**src/rtl/mic_capture_ctrl.sv**
```systemverilog
// PDM microphone capture sequencer: generates M_CLK, discards a warm-up interval,
// packs 16 PDM bits MSB-first per word and writes them to a word-addressed buffer.
module mic_capture_ctrl #(
    parameter int unsigned CLK_DIV      = 42,
    parameter int unsigned WARMUP_TICKS = 4096,
    parameter int unsigned ADDR_W       = 14
) (
    input  logic              clk,
    input  logic              reset,
    input  logic              start,
    input  logic              stop,
    input  logic              M_DATA,
    output logic              M_CLK,
    output logic              M_LRSEL,
    output logic              mem_we,
    output logic [ADDR_W-1:0] mem_addr,
    output logic [15:0]       mem_wdata,
    output logic              busy,
    output logic              done,
    output logic [ADDR_W:0]   word_count
);

    localparam int unsigned DIV_W  = $clog2(CLK_DIV);
    localparam int unsigned WARM_W = $clog2(WARMUP_TICKS + 1);

    localparam logic [DIV_W-1:0]  DIV_LAST  = DIV_W'(CLK_DIV - 1);
    localparam logic [DIV_W-1:0]  DIV_HALF  = DIV_W'(CLK_DIV / 2);
    localparam logic [DIV_W-1:0]  DIV_ONE   = DIV_W'(1);
    localparam logic [WARM_W-1:0] WARM_LAST = WARM_W'(WARMUP_TICKS - 1);
    localparam logic [WARM_W-1:0] WARM_ONE  = WARM_W'(1);
    localparam logic [ADDR_W-1:0] ADDR_ONE  = ADDR_W'(1);
    localparam logic [ADDR_W:0]   WC_ONE    = (ADDR_W + 1)'(1);

    localparam logic [1:0] IDLE   = 2'd0;
    localparam logic [1:0] WARMUP = 2'd1;
    localparam logic [1:0] RECORD = 2'd2;
    localparam logic [1:0] DONE   = 2'd3;

    logic [1:0]        state;
    logic [DIV_W-1:0]  div_cnt;
    logic [DIV_W-1:0]  div_next;
    logic [WARM_W-1:0] warm_cnt;
    logic [3:0]        bit_cnt;
    logic [15:0]       sreg;
    logic              stop_pend;
    logic              tick;
    logic              full;

    assign tick     = (div_cnt == DIV_LAST);
    assign div_next = tick ? '0 : div_cnt + DIV_ONE;
    assign full     = (mem_addr == '1);

    assign M_LRSEL = 1'b0;
    assign busy    = (state == WARMUP) || (state == RECORD);
    assign done    = (state == DONE);

    always_ff @(posedge clk or posedge reset) begin
        if (reset) begin
            state      <= IDLE;
            div_cnt    <= '0;
            warm_cnt   <= '0;
            bit_cnt    <= '0;
            sreg       <= '0;
            stop_pend  <= 1'b0;
            M_CLK      <= 1'b0;
            mem_we     <= 1'b0;
            mem_addr   <= '0;
            mem_wdata  <= '0;
            word_count <= '0;
        end else begin
            mem_we <= 1'b0;
            case (state)
                IDLE: begin
                    M_CLK   <= 1'b0;
                    div_cnt <= '0;
                    if (start) begin
                        state      <= WARMUP;
                        M_CLK      <= 1'b1;
                        warm_cnt   <= '0;
                        bit_cnt    <= '0;
                        sreg       <= '0;
                        stop_pend  <= 1'b0;
                        mem_addr   <= '0;
                        word_count <= '0;
                    end
                end
                WARMUP: begin
                    div_cnt <= div_next;
                    M_CLK   <= (div_next < DIV_HALF);
                    if (stop) begin
                        state <= DONE;
                        M_CLK <= 1'b0;
                    end else if (tick) begin
                        if (warm_cnt == WARM_LAST)
                            state <= RECORD;
                        else
                            warm_cnt <= warm_cnt + WARM_ONE;
                    end
                end
                RECORD: begin
                    div_cnt <= div_next;
                    M_CLK   <= (div_next < DIV_HALF);
                    if (stop)
                        stop_pend <= 1'b1;
                    if (tick) begin
                        sreg    <= {sreg[14:0], M_DATA};
                        bit_cnt <= bit_cnt + 4'd1;
                        if (bit_cnt == 4'd15) begin
                            mem_we    <= 1'b1;
                            mem_wdata <= {sreg[14:0], M_DATA};
                        end
                    end
                    // Bookkeeping happens in the write cycle itself; a stop seen
                    // here (or earlier) ends the capture after this word.
                    if (mem_we) begin
                        word_count <= word_count + WC_ONE;
                        if (!full)
                            mem_addr <= mem_addr + ADDR_ONE;
                        if (stop_pend || stop || full) begin
                            state <= DONE;
                            M_CLK <= 1'b0;
                        end
                    end
                end
                default: begin
                    state   <= IDLE;
                    M_CLK   <= 1'b0;
                    div_cnt <= '0;
                end
            endcase
        end
    end

endmodule

```
**config.mk**
```make
export PLATFORM = ihp-sg13g2
export DESIGN_NAME = mic_capture_ctrl
export DESIGN_NICKNAME = d
export VERILOG_FILES = /design/src/rtl/mic_capture_ctrl.sv
export SDC_FILE = /design/constraint.sdc
export NUM_CORES = 1
export LEC_CHECK = 0
export BUFFER_PORTS_ARGS = -buffer_cell sg13g2_buf_2
export CORE_ASPECT_RATIO = 1.75
export CORE_MARGIN = 22
export CORE_UTILIZATION = 40
export DETAILED_ROUTE_END_ITERATION = 10
export REMOVE_ABC_BUFFERS = 1
export SYNTH_ARGS = -nofsm -noshare
export SYNTH_HDL_FRONTEND = slang
export SYNTH_SLANG_ARGS = --single-unit
export TNS_END_PERCENT = 1
```
**constraint.sdc**
```tcl
create_clock -name clk -period 5.4 [get_ports clk]
set_clock_uncertainty 0.1 [all_clocks]
set_input_delay 1.08 -clock clk [delete_from_list [all_inputs] [get_ports clk]]
set_output_delay 1.08 -clock clk [all_outputs]
set_load 0.01 [all_outputs]
```
**ihp-sg13g2_excerpts/config.mk**
```make
# Excerpt of ihp-sg13g2/config.mk
# A value set with ?= is a default, which the design's own settings replace.
export DONT_USE_CELLS += \
sg13g2_lgcp_1 \
sg13g2_sighold \
sg13g2_slgcp_1 \
sg13g2_dfrbp_2
export MIN_ROUTING_LAYER    ?= Metal2
export MAX_ROUTING_LAYER    ?= Metal5
```
**ihp-sg13g2_excerpts/tech.lef**
```lef
# Excerpt of ihp-sg13g2/lef/sg13g2_tech.lef
LAYER Metal2
  TYPE ROUTING ;
  DIRECTION VERTICAL ;
  PITCH 0.48 ;
  WIDTH 0.20 ;
END Metal2
LAYER Metal3
  TYPE ROUTING ;
  DIRECTION HORIZONTAL ;
  PITCH 0.42 ;
  WIDTH 0.20 ;
END Metal3
LAYER Metal4
  TYPE ROUTING ;
  DIRECTION VERTICAL ;
  PITCH 0.48 ;
  WIDTH 0.20 ;
END Metal4
LAYER Metal5
  TYPE ROUTING ;
  DIRECTION HORIZONTAL ;
  PITCH 0.42 ;
  WIDTH 0.20 ;
END Metal5
# Excerpt of ihp-sg13g2/lef/sg13g2_stdcell.lef
SITE CoreSite
  CLASS CORE ;
  SIZE 0.48 BY 3.78 ;
END CoreSite
```
**ihp-sg13g2_excerpts/setRC.tcl**
```tcl
# Excerpt of ihp-sg13g2/setRC.tcl
# Resistance in kohm and capacitance in pF, per um of wire. Final timing uses extracted values instead.
set_layer_rc -layer Metal2 -resistance 2.53519E-03 -capacitance 1.69121E-04
set_layer_rc -layer Metal3 -resistance 1.54329E-03 -capacitance 1.82832E-04
set_layer_rc -layer Metal4 -resistance 6.31424E-04 -capacitance 1.66454E-04
set_layer_rc -layer Metal5 -resistance 6.84051E-04 -capacitance 8.57431E-05
set_wire_rc -signal -resistance 2.07259E-03 -capacitance 1.73072E-04
set_wire_rc -clock -resistance 2.48603E-03 -capacitance 1.44812E-04
```
**ihp-sg13g2_excerpts/cells.lib**
```liberty
/* Excerpt of the cell library that the flow read, with its values unchanged. Cells: for some kinds
   of gate, the type with the most instances after synthesis. It also covers part of the worst setup
   path after layout. Some of that path's arcs have their delay table, in full. Other cells,
   attributes and tables are omitted. */
/* ihp-sg13g2/lib/sg13g2_stdcell_typ_1p20V_25C.lib */
library (sg13g2_stdcell_typ_1p20V_25C) {
  delay_model : table_lookup;
  capacitive_load_unit (1,pf);
  leakage_power_unit : "1pW";
  time_unit : "1ns";
  voltage_unit : "1V";
  input_threshold_pct_fall : 50;
  input_threshold_pct_rise : 50;
  nom_temperature : 25;
  nom_voltage : 1.2;
  output_threshold_pct_fall : 50;
  output_threshold_pct_rise : 50;
  slew_lower_threshold_pct_fall : 20;
  slew_lower_threshold_pct_rise : 20;
  slew_upper_threshold_pct_fall : 80;
  slew_upper_threshold_pct_rise : 80;
  operating_conditions (sg13g2_stdcell_typ_1p20V_25C) {
    process : 1;
    temperature : 25;
    voltage : 1.2;
  }
  lu_table_template (TIMING_DELAY_7x7ds1) {
    variable_1 : input_net_transition;
    variable_2 : total_output_net_capacitance;
  }
  cell (sg13g2_dfrbpq_1) {
    area : 48.9888;
    cell_leakage_power : 510.516;
    pin (Q) {
      direction : "output";
      function : "IQ";
    }
    pin (CLK) {
      direction : "input";
      capacitance : 0.00276968;
    }
    pin (D) {
      direction : "input";
      capacitance : 0.00141962;
    }
    pin (RESET_B) {
      direction : "input";
      capacitance : 0.00508666;
    }
    ff (IQ,IQN) {
      clear : "RESET_B'";
      clocked_on : "CLK";
      next_state : "D";
    }
  }
  cell (sg13g2_inv_1) {
    area : 5.4432;
    cell_leakage_power : 63.0032;
    pin (Y) {
      direction : "output";
      function : "!(A)";
      timing () {
        related_pin : "A";
        timing_sense : negative_unate;
        timing_type : combinational;
        cell_rise (TIMING_DELAY_7x7ds1) {
          index_1 ("0.0186, 0.0966, 0.174, 0.3294, 0.6408, 1.263, 2.5074");
          index_2 ("0.001, 0.0234, 0.039, 0.0648, 0.108, 0.18, 0.3");
          values ( \
            "0.0205647, 0.0848969, 0.128137, 0.199515, 0.318905, 0.518173, 0.849492", \
            "0.0398334, 0.127379, 0.172342, 0.243951, 0.363448, 0.563548, 0.894211", \
            "0.0494593, 0.16103, 0.211237, 0.285953, 0.405855, 0.604919, 0.93662", \
            "0.06145, 0.213087, 0.276414, 0.363301, 0.491278, 0.693125, 1.02497", \
            "0.0755205, 0.288689, 0.374069, 0.487653, 0.64212, 0.86334, 1.20383", \
            "0.0904964, 0.386189, 0.508826, 0.663145, 0.869187, 1.1435, 1.52963", \
            "0.103076, 0.507299, 0.680755, 0.904929, 1.19043, 1.56201, 2.05537" \
          );
        }
      }
    }
    pin (A) {
      direction : "input";
      capacitance : 0.00286745;
    }
  }
  cell (sg13g2_nand2_1) {
    area : 7.2576;
    cell_leakage_power : 81.2456;
    pin (Y) {
      direction : "output";
      function : "!(A*B)";
    }
    pin (A) {
      direction : "input";
      capacitance : 0.00288593;
    }
    pin (B) {
      direction : "input";
      capacitance : 0.00297812;
    }
  }
  cell (sg13g2_nor2_1) {
    area : 7.2576;
    cell_leakage_power : 82.9235;
    pin (Y) {
      direction : "output";
      function : "!(A+B)";
    }
    pin (A) {
      direction : "input";
      capacitance : 0.00304068;
    }
    pin (B) {
      direction : "input";
      capacitance : 0.00291906;
    }
  }
  cell (sg13g2_nor2b_1) {
    area : 9.072;
    pin (Y) {
      direction : "output";
      function : "!(A+!B_N)";
      timing () {
        related_pin : "B_N";
        timing_sense : positive_unate;
        timing_type : combinational;
        cell_rise (TIMING_DELAY_7x7ds1) {
          index_1 ("0.0186, 0.0966, 0.174, 0.3294, 0.6408, 1.263, 2.5074");
          index_2 ("0.001, 0.0234, 0.039, 0.0648, 0.108, 0.18, 0.3");
          values ( \
            "0.0718906, 0.203199, 0.292994, 0.441362, 0.689935, 1.10338, 1.79305", \
            "0.105429, 0.236985, 0.327056, 0.475574, 0.724119, 1.13847, 1.82787", \
            "0.126989, 0.258726, 0.348764, 0.49739, 0.746092, 1.15988, 1.85035", \
            "0.15766, 0.290193, 0.380441, 0.529099, 0.777586, 1.19165, 1.88131", \
            "0.199678, 0.335331, 0.425212, 0.574097, 0.822785, 1.23694, 1.92687", \
            "0.257633, 0.399417, 0.489182, 0.638048, 0.887326, 1.3009, 1.99071", \
            "0.33249, 0.488753, 0.578974, 0.728364, 0.977157, 1.39116, 2.08124" \
          );
        }
      }
    }
    pin (A) {
      direction : "input";
      capacitance : 0.00292348;
    }
    pin (B_N) {
      direction : "input";
      capacitance : 0.00226593;
    }
  }
  cell (sg13g2_o21ai_1) {
    area : 9.072;
    cell_leakage_power : 126.64;
    pin (Y) {
      direction : "output";
      function : "!((A1+A2)*B1)";
    }
    pin (A1) {
      direction : "input";
      capacitance : 0.00337155;
    }
    pin (A2) {
      direction : "input";
      capacitance : 0.0033406;
    }
    pin (B1) {
      direction : "input";
      capacitance : 0.00320963;
    }
  }
}
```
The excerpt's cells in the synthesized netlist
Instances and area: dfrbpq_1 (count 88, area 4311.0 µm²); nand2_1 (count 63, area 457.2 µm²); o21ai_1 (count 54, area 489.9 µm²); nor2_1 (count 37, area 268.5 µm²); inv_1 (count 17, area 92.5 µm²); nor2b_1 (count 3, area 27.2 µm²); types not in the excerpt (31) (count 205, area 2532.7 µm²); all cells (count 467, area 8179.1 µm²).

Cell delays on the worst setup path of the routed design
Loads are pin plus wire capacitance. Wire resistance can move a delay away from a plain table lookup.

Path type: reg2out. Launch clock arrival: 0.2939 ns.

Arc by arc: dfrbpq_1 (arc CLK to Q, transitions rise to rise, wire delay to the input 0.0000 ns, slew at the input 0.0286 ns, fanout 8, load capacitance 0.0367 pF, cell delay 0.2628 ns); nor2b_1 (arc B_N to Y, transitions rise to rise, wire delay to the input 0.0010 ns, slew at the input 0.1540 ns, fanout 6, load capacitance 0.0289 pF, cell delay 0.2846 ns); nor2_1 (arc B to Y, transitions rise to fall, wire delay to the input 0.0002 ns, slew at the input 0.2493 ns, fanout 7, load capacitance 0.0331 pF, cell delay 0.2099 ns); inv_1 (arc A to Y, transitions fall to rise, wire delay to the input 0.0001 ns, slew at the input 0.1529 ns, fanout 1, load capacitance 0.0095 pF, cell delay 0.0866 ns); buf_2 (arc A to X, transitions rise to rise, wire delay to the input 0.0002 ns, slew at the input 0.0688 ns, fanout 1, load capacitance 0.0131 pF, cell delay 0.0987 ns).

Data arrival time: 1.2382 ns. Required time: 4.2200 ns. Setup slack: 2.9818 ns.

==> impl_metrics.py <==
metrics = {
    "floorplanning": {
        "core_area_sq_mm": 0.0200,
        "die-area_sq_mm": 0.0355,
        "tap_cells": 0,
        "pin_count": 55,
        "die_h_um": 233,
        "num_rows": 49,
        "start_util_pct": 40.9,
        "die_w_um": 152,
    },
    "worst_setup_path": {
        "endpoint_kind": "output port",
        "reg2reg_setup_slack_ps": 3490,
        "arrival_ps": 1240,
        "start_kind": "register",
        "reg2reg_from": "div_cnt[0]$_DFF_PP0_",
        "cp_max_fo": 8,
        "criticalPathCategory": "reg2out",
        "required_ps": 4220,
        "cp-startpoint": "state[1]$_DFFE_PP0P_",
    },
    "routing": {
        "vias": 3504,
        "viasPerCell": 6.43,
        "drtAntennaViolNets": 0,
        "drt_first_pass_iters": 4,
        "drt-total-wl_um": 14600,
        "drc_errors": 0,
        "routedWlPerCell_um": 26.8,
        "first_iter_violations": 198,
    },
    "sta": {
        "setup_violations": 0,
        "hold_viol": 0,
        "fin_crit_sh_pct": 44.8,
        "tightest_slew_ps": 449,
        "fmax_ghz": 0.414,
        "period_minus_slack_ps": 2420,
        "grt_setup_unrepaired": "no",
        "slew_headroom_pct": 82.1,
        "drv_slew": 0,
        "fanout_violations": 1,
        "fin_tns_setup_ps": 0,
    },
    "finish": {
        "syn_to_final_growth_pct": 13.3,
        "final_cell_mix": "dfrbpq_1 (88), nand2_1 (63), o21ai_1 (54)",
        "num_antenna_cells": 0,
        "fillers": 1183,
        "drive_gt1_share_pct": 16.7,
        "fin_util_pct": 46.3,
        "final_common_cell": "dfrbpq_1",
        "final-instance-count-excl-fill": 545,
        "layout.nets": 544,
    },
    "synth": {
        "ys.flop_type": "dfrbpq_1",
        "synth_cell_types": 37,
        "avgSynthCellArea_sq_um": 17.5,
        "synth_seq_area_share_pct": 52.7,
        "synth.ff_latch_count": 88,
        "synth.cell_area_sq_mm": 0.00818,
        "synthCells": 467,
        "synth-warning-count": 1,
    },
    "global_route": {
        "grt_pass1_vias": 3469,
        "grt_antenna_before_repair": 0,
        "grt_max_degree": 17,
        "overflow": 0,
        "grt_pass1_wl_um": 23200,
        "grt_usage_pct": 5.77,
    },
    "pwr": {
        "vdd_ir_drop_max_v": 0.00274,
        "power_leakage_uw": 0.721,
        "powerDensity_mw_per_mm2": 196,
    },
    "hold_path": {
        "worstHoldStart": "sreg[14]$_DFFE_PP0P_",
        "min_path_type": "reg2reg",
    },
    "clock_network": {
        "clk_pin_slew_worst_paths_ps": 30,
        "htreeDepth": 4,
        "cts.sinks": 88,
        "clkLatencyLatePin_ps": 300,
        "postCtsSetupBuffers": 0,
        "cts_root_buf": "buf_8",
        "cts_tree": "built",
        "hold_buffers": 0,
        "cts_buffers": 17,
        "cts-resized-gates": 0,
        "clockBufferDepth": 2,
    },
    "placed_design": {
        "dp_hpwl_um": 11000,
        "portBuffers": 53,
        "place_inst": 520,
        "gp_congestion": 0.523,
    },
    "status": {
        "violations": "fanout limit",
        "outcome": "complete, but fails checks",
    },
    "run": {
        "drv_cap": 0,
    },
}
final timing paths:
kind	endpoint	cells after the start
setup / recovery	busy	4
hold / removal	sreg[14]$_DFFE_PP0P_	2
setup reg to reg	mem_wdata[6]$_DFFE_PP0P_	6
hold reg to reg	sreg[14]$_DFFE_PP0P_	2
max in group asynchronous	word_count[4]$_DFFE_PP0P_	5
min in group asynchronous	sreg[4]$_DFFE_PP0P_	2
registers in the layout, indices dropped and copies added, names as in the netlist:
| register | flops |
|---|---|
| M_CLK | 1 |
| bit_cnt | 4 |
| div_cnt | 6 |
| mem_addr | 14 |
| mem_wdata | 16 |
| mem_we | 1 |
| sreg | 15 |
| state | 2 |
| stop_pend | 1 |
| warm_cnt | 13 |
| word_count | 15 |
logic make-up after synthesis:
| logic type | count (synthesis) | share of synthesized area (%) |
|---|---|---|
| AO/OA/AOI/OAI | 92 | 11.2 |
| XOR/XNOR | 20 | 3.55 |
| buffers and inverters | 50 | 6.30 |
| flip-flops | 88 | 52.7 |
| multiplexers | 19 | 4.37 |
| other | 1 | 0.0887 |
| AND/OR/NAND/NOR | 197 | 21.8 |
area by class of cell:
type                    count  area, sq um  area share, %
clock buffers              17          749           8.08
inverters                  17         92.5          0.998
tie cells                   1         7.26         0.0783
flip-flops and latches     88         4310           46.5
repair buffers             86          720           7.77
clock inverters             8         43.5          0.470
multi-input cells         328         3350           36.1
where the power goes:
group / internal, uW / total [uW] / switching (uW)
clock: 447 / 654 / 206
sequential: 938 / 968 / 30.0
combinational: 66.6 / 199 / 133
metrics by stage:
step	setup WS, ps	power, uW	area [sq um]	hold WS [ps]
3_5_place_dp	3120	1180	8480	188
4_1_cts	2940	1830	9270	198
3_3_place_gp	3170	1170	8480	188
5_1_grt	2820	1890	9270	214
2_1_floorplan	2490	1090	7760	172
6_report	2980	1820	9270	198
worst max-delay path, cell delays in order (launching register included):
cell and delay, ps:
dfrbpq_1 260, nor2b_1 280, nor2_1 210, inv_1 90, buf_2 100
cells in the mapped netlist (all sizes together), types with 3 or more instances:
library cell	instances	share of area, %
nand2	66	6.0
or4	3	0.53
nor3	18	2.1
nand3	18	2.0
a21o	13	2.0
buf	33	5.2
nor2b	3	0.33
mux2	19	4.4
nor2	37	3.3
a221oi	3	0.53
a21oi	17	2.0
a22oi	5	0.66
o21ai	54	6.0
or2	4	0.47
nand4	6	0.80
and2	7	0.78
dfrbpq	88	53
xor2	11	2.0
nor4	18	3.3
inv	17	1.1
nand2b	11	1.2
xnor2	9	1.6
layer usage:
metal   wire (um)  GRT usage, %  share of wire, %  vias to the layer above
Metal1          -             -                 -                     1824
Metal2       8000          15.9                55                     1592
Metal3       6130          8.16                42                       88
Metal4        488        0.0389               3.3                        0
Metal5          0             0                 0                        -
(Power assumes the default switching activity.)
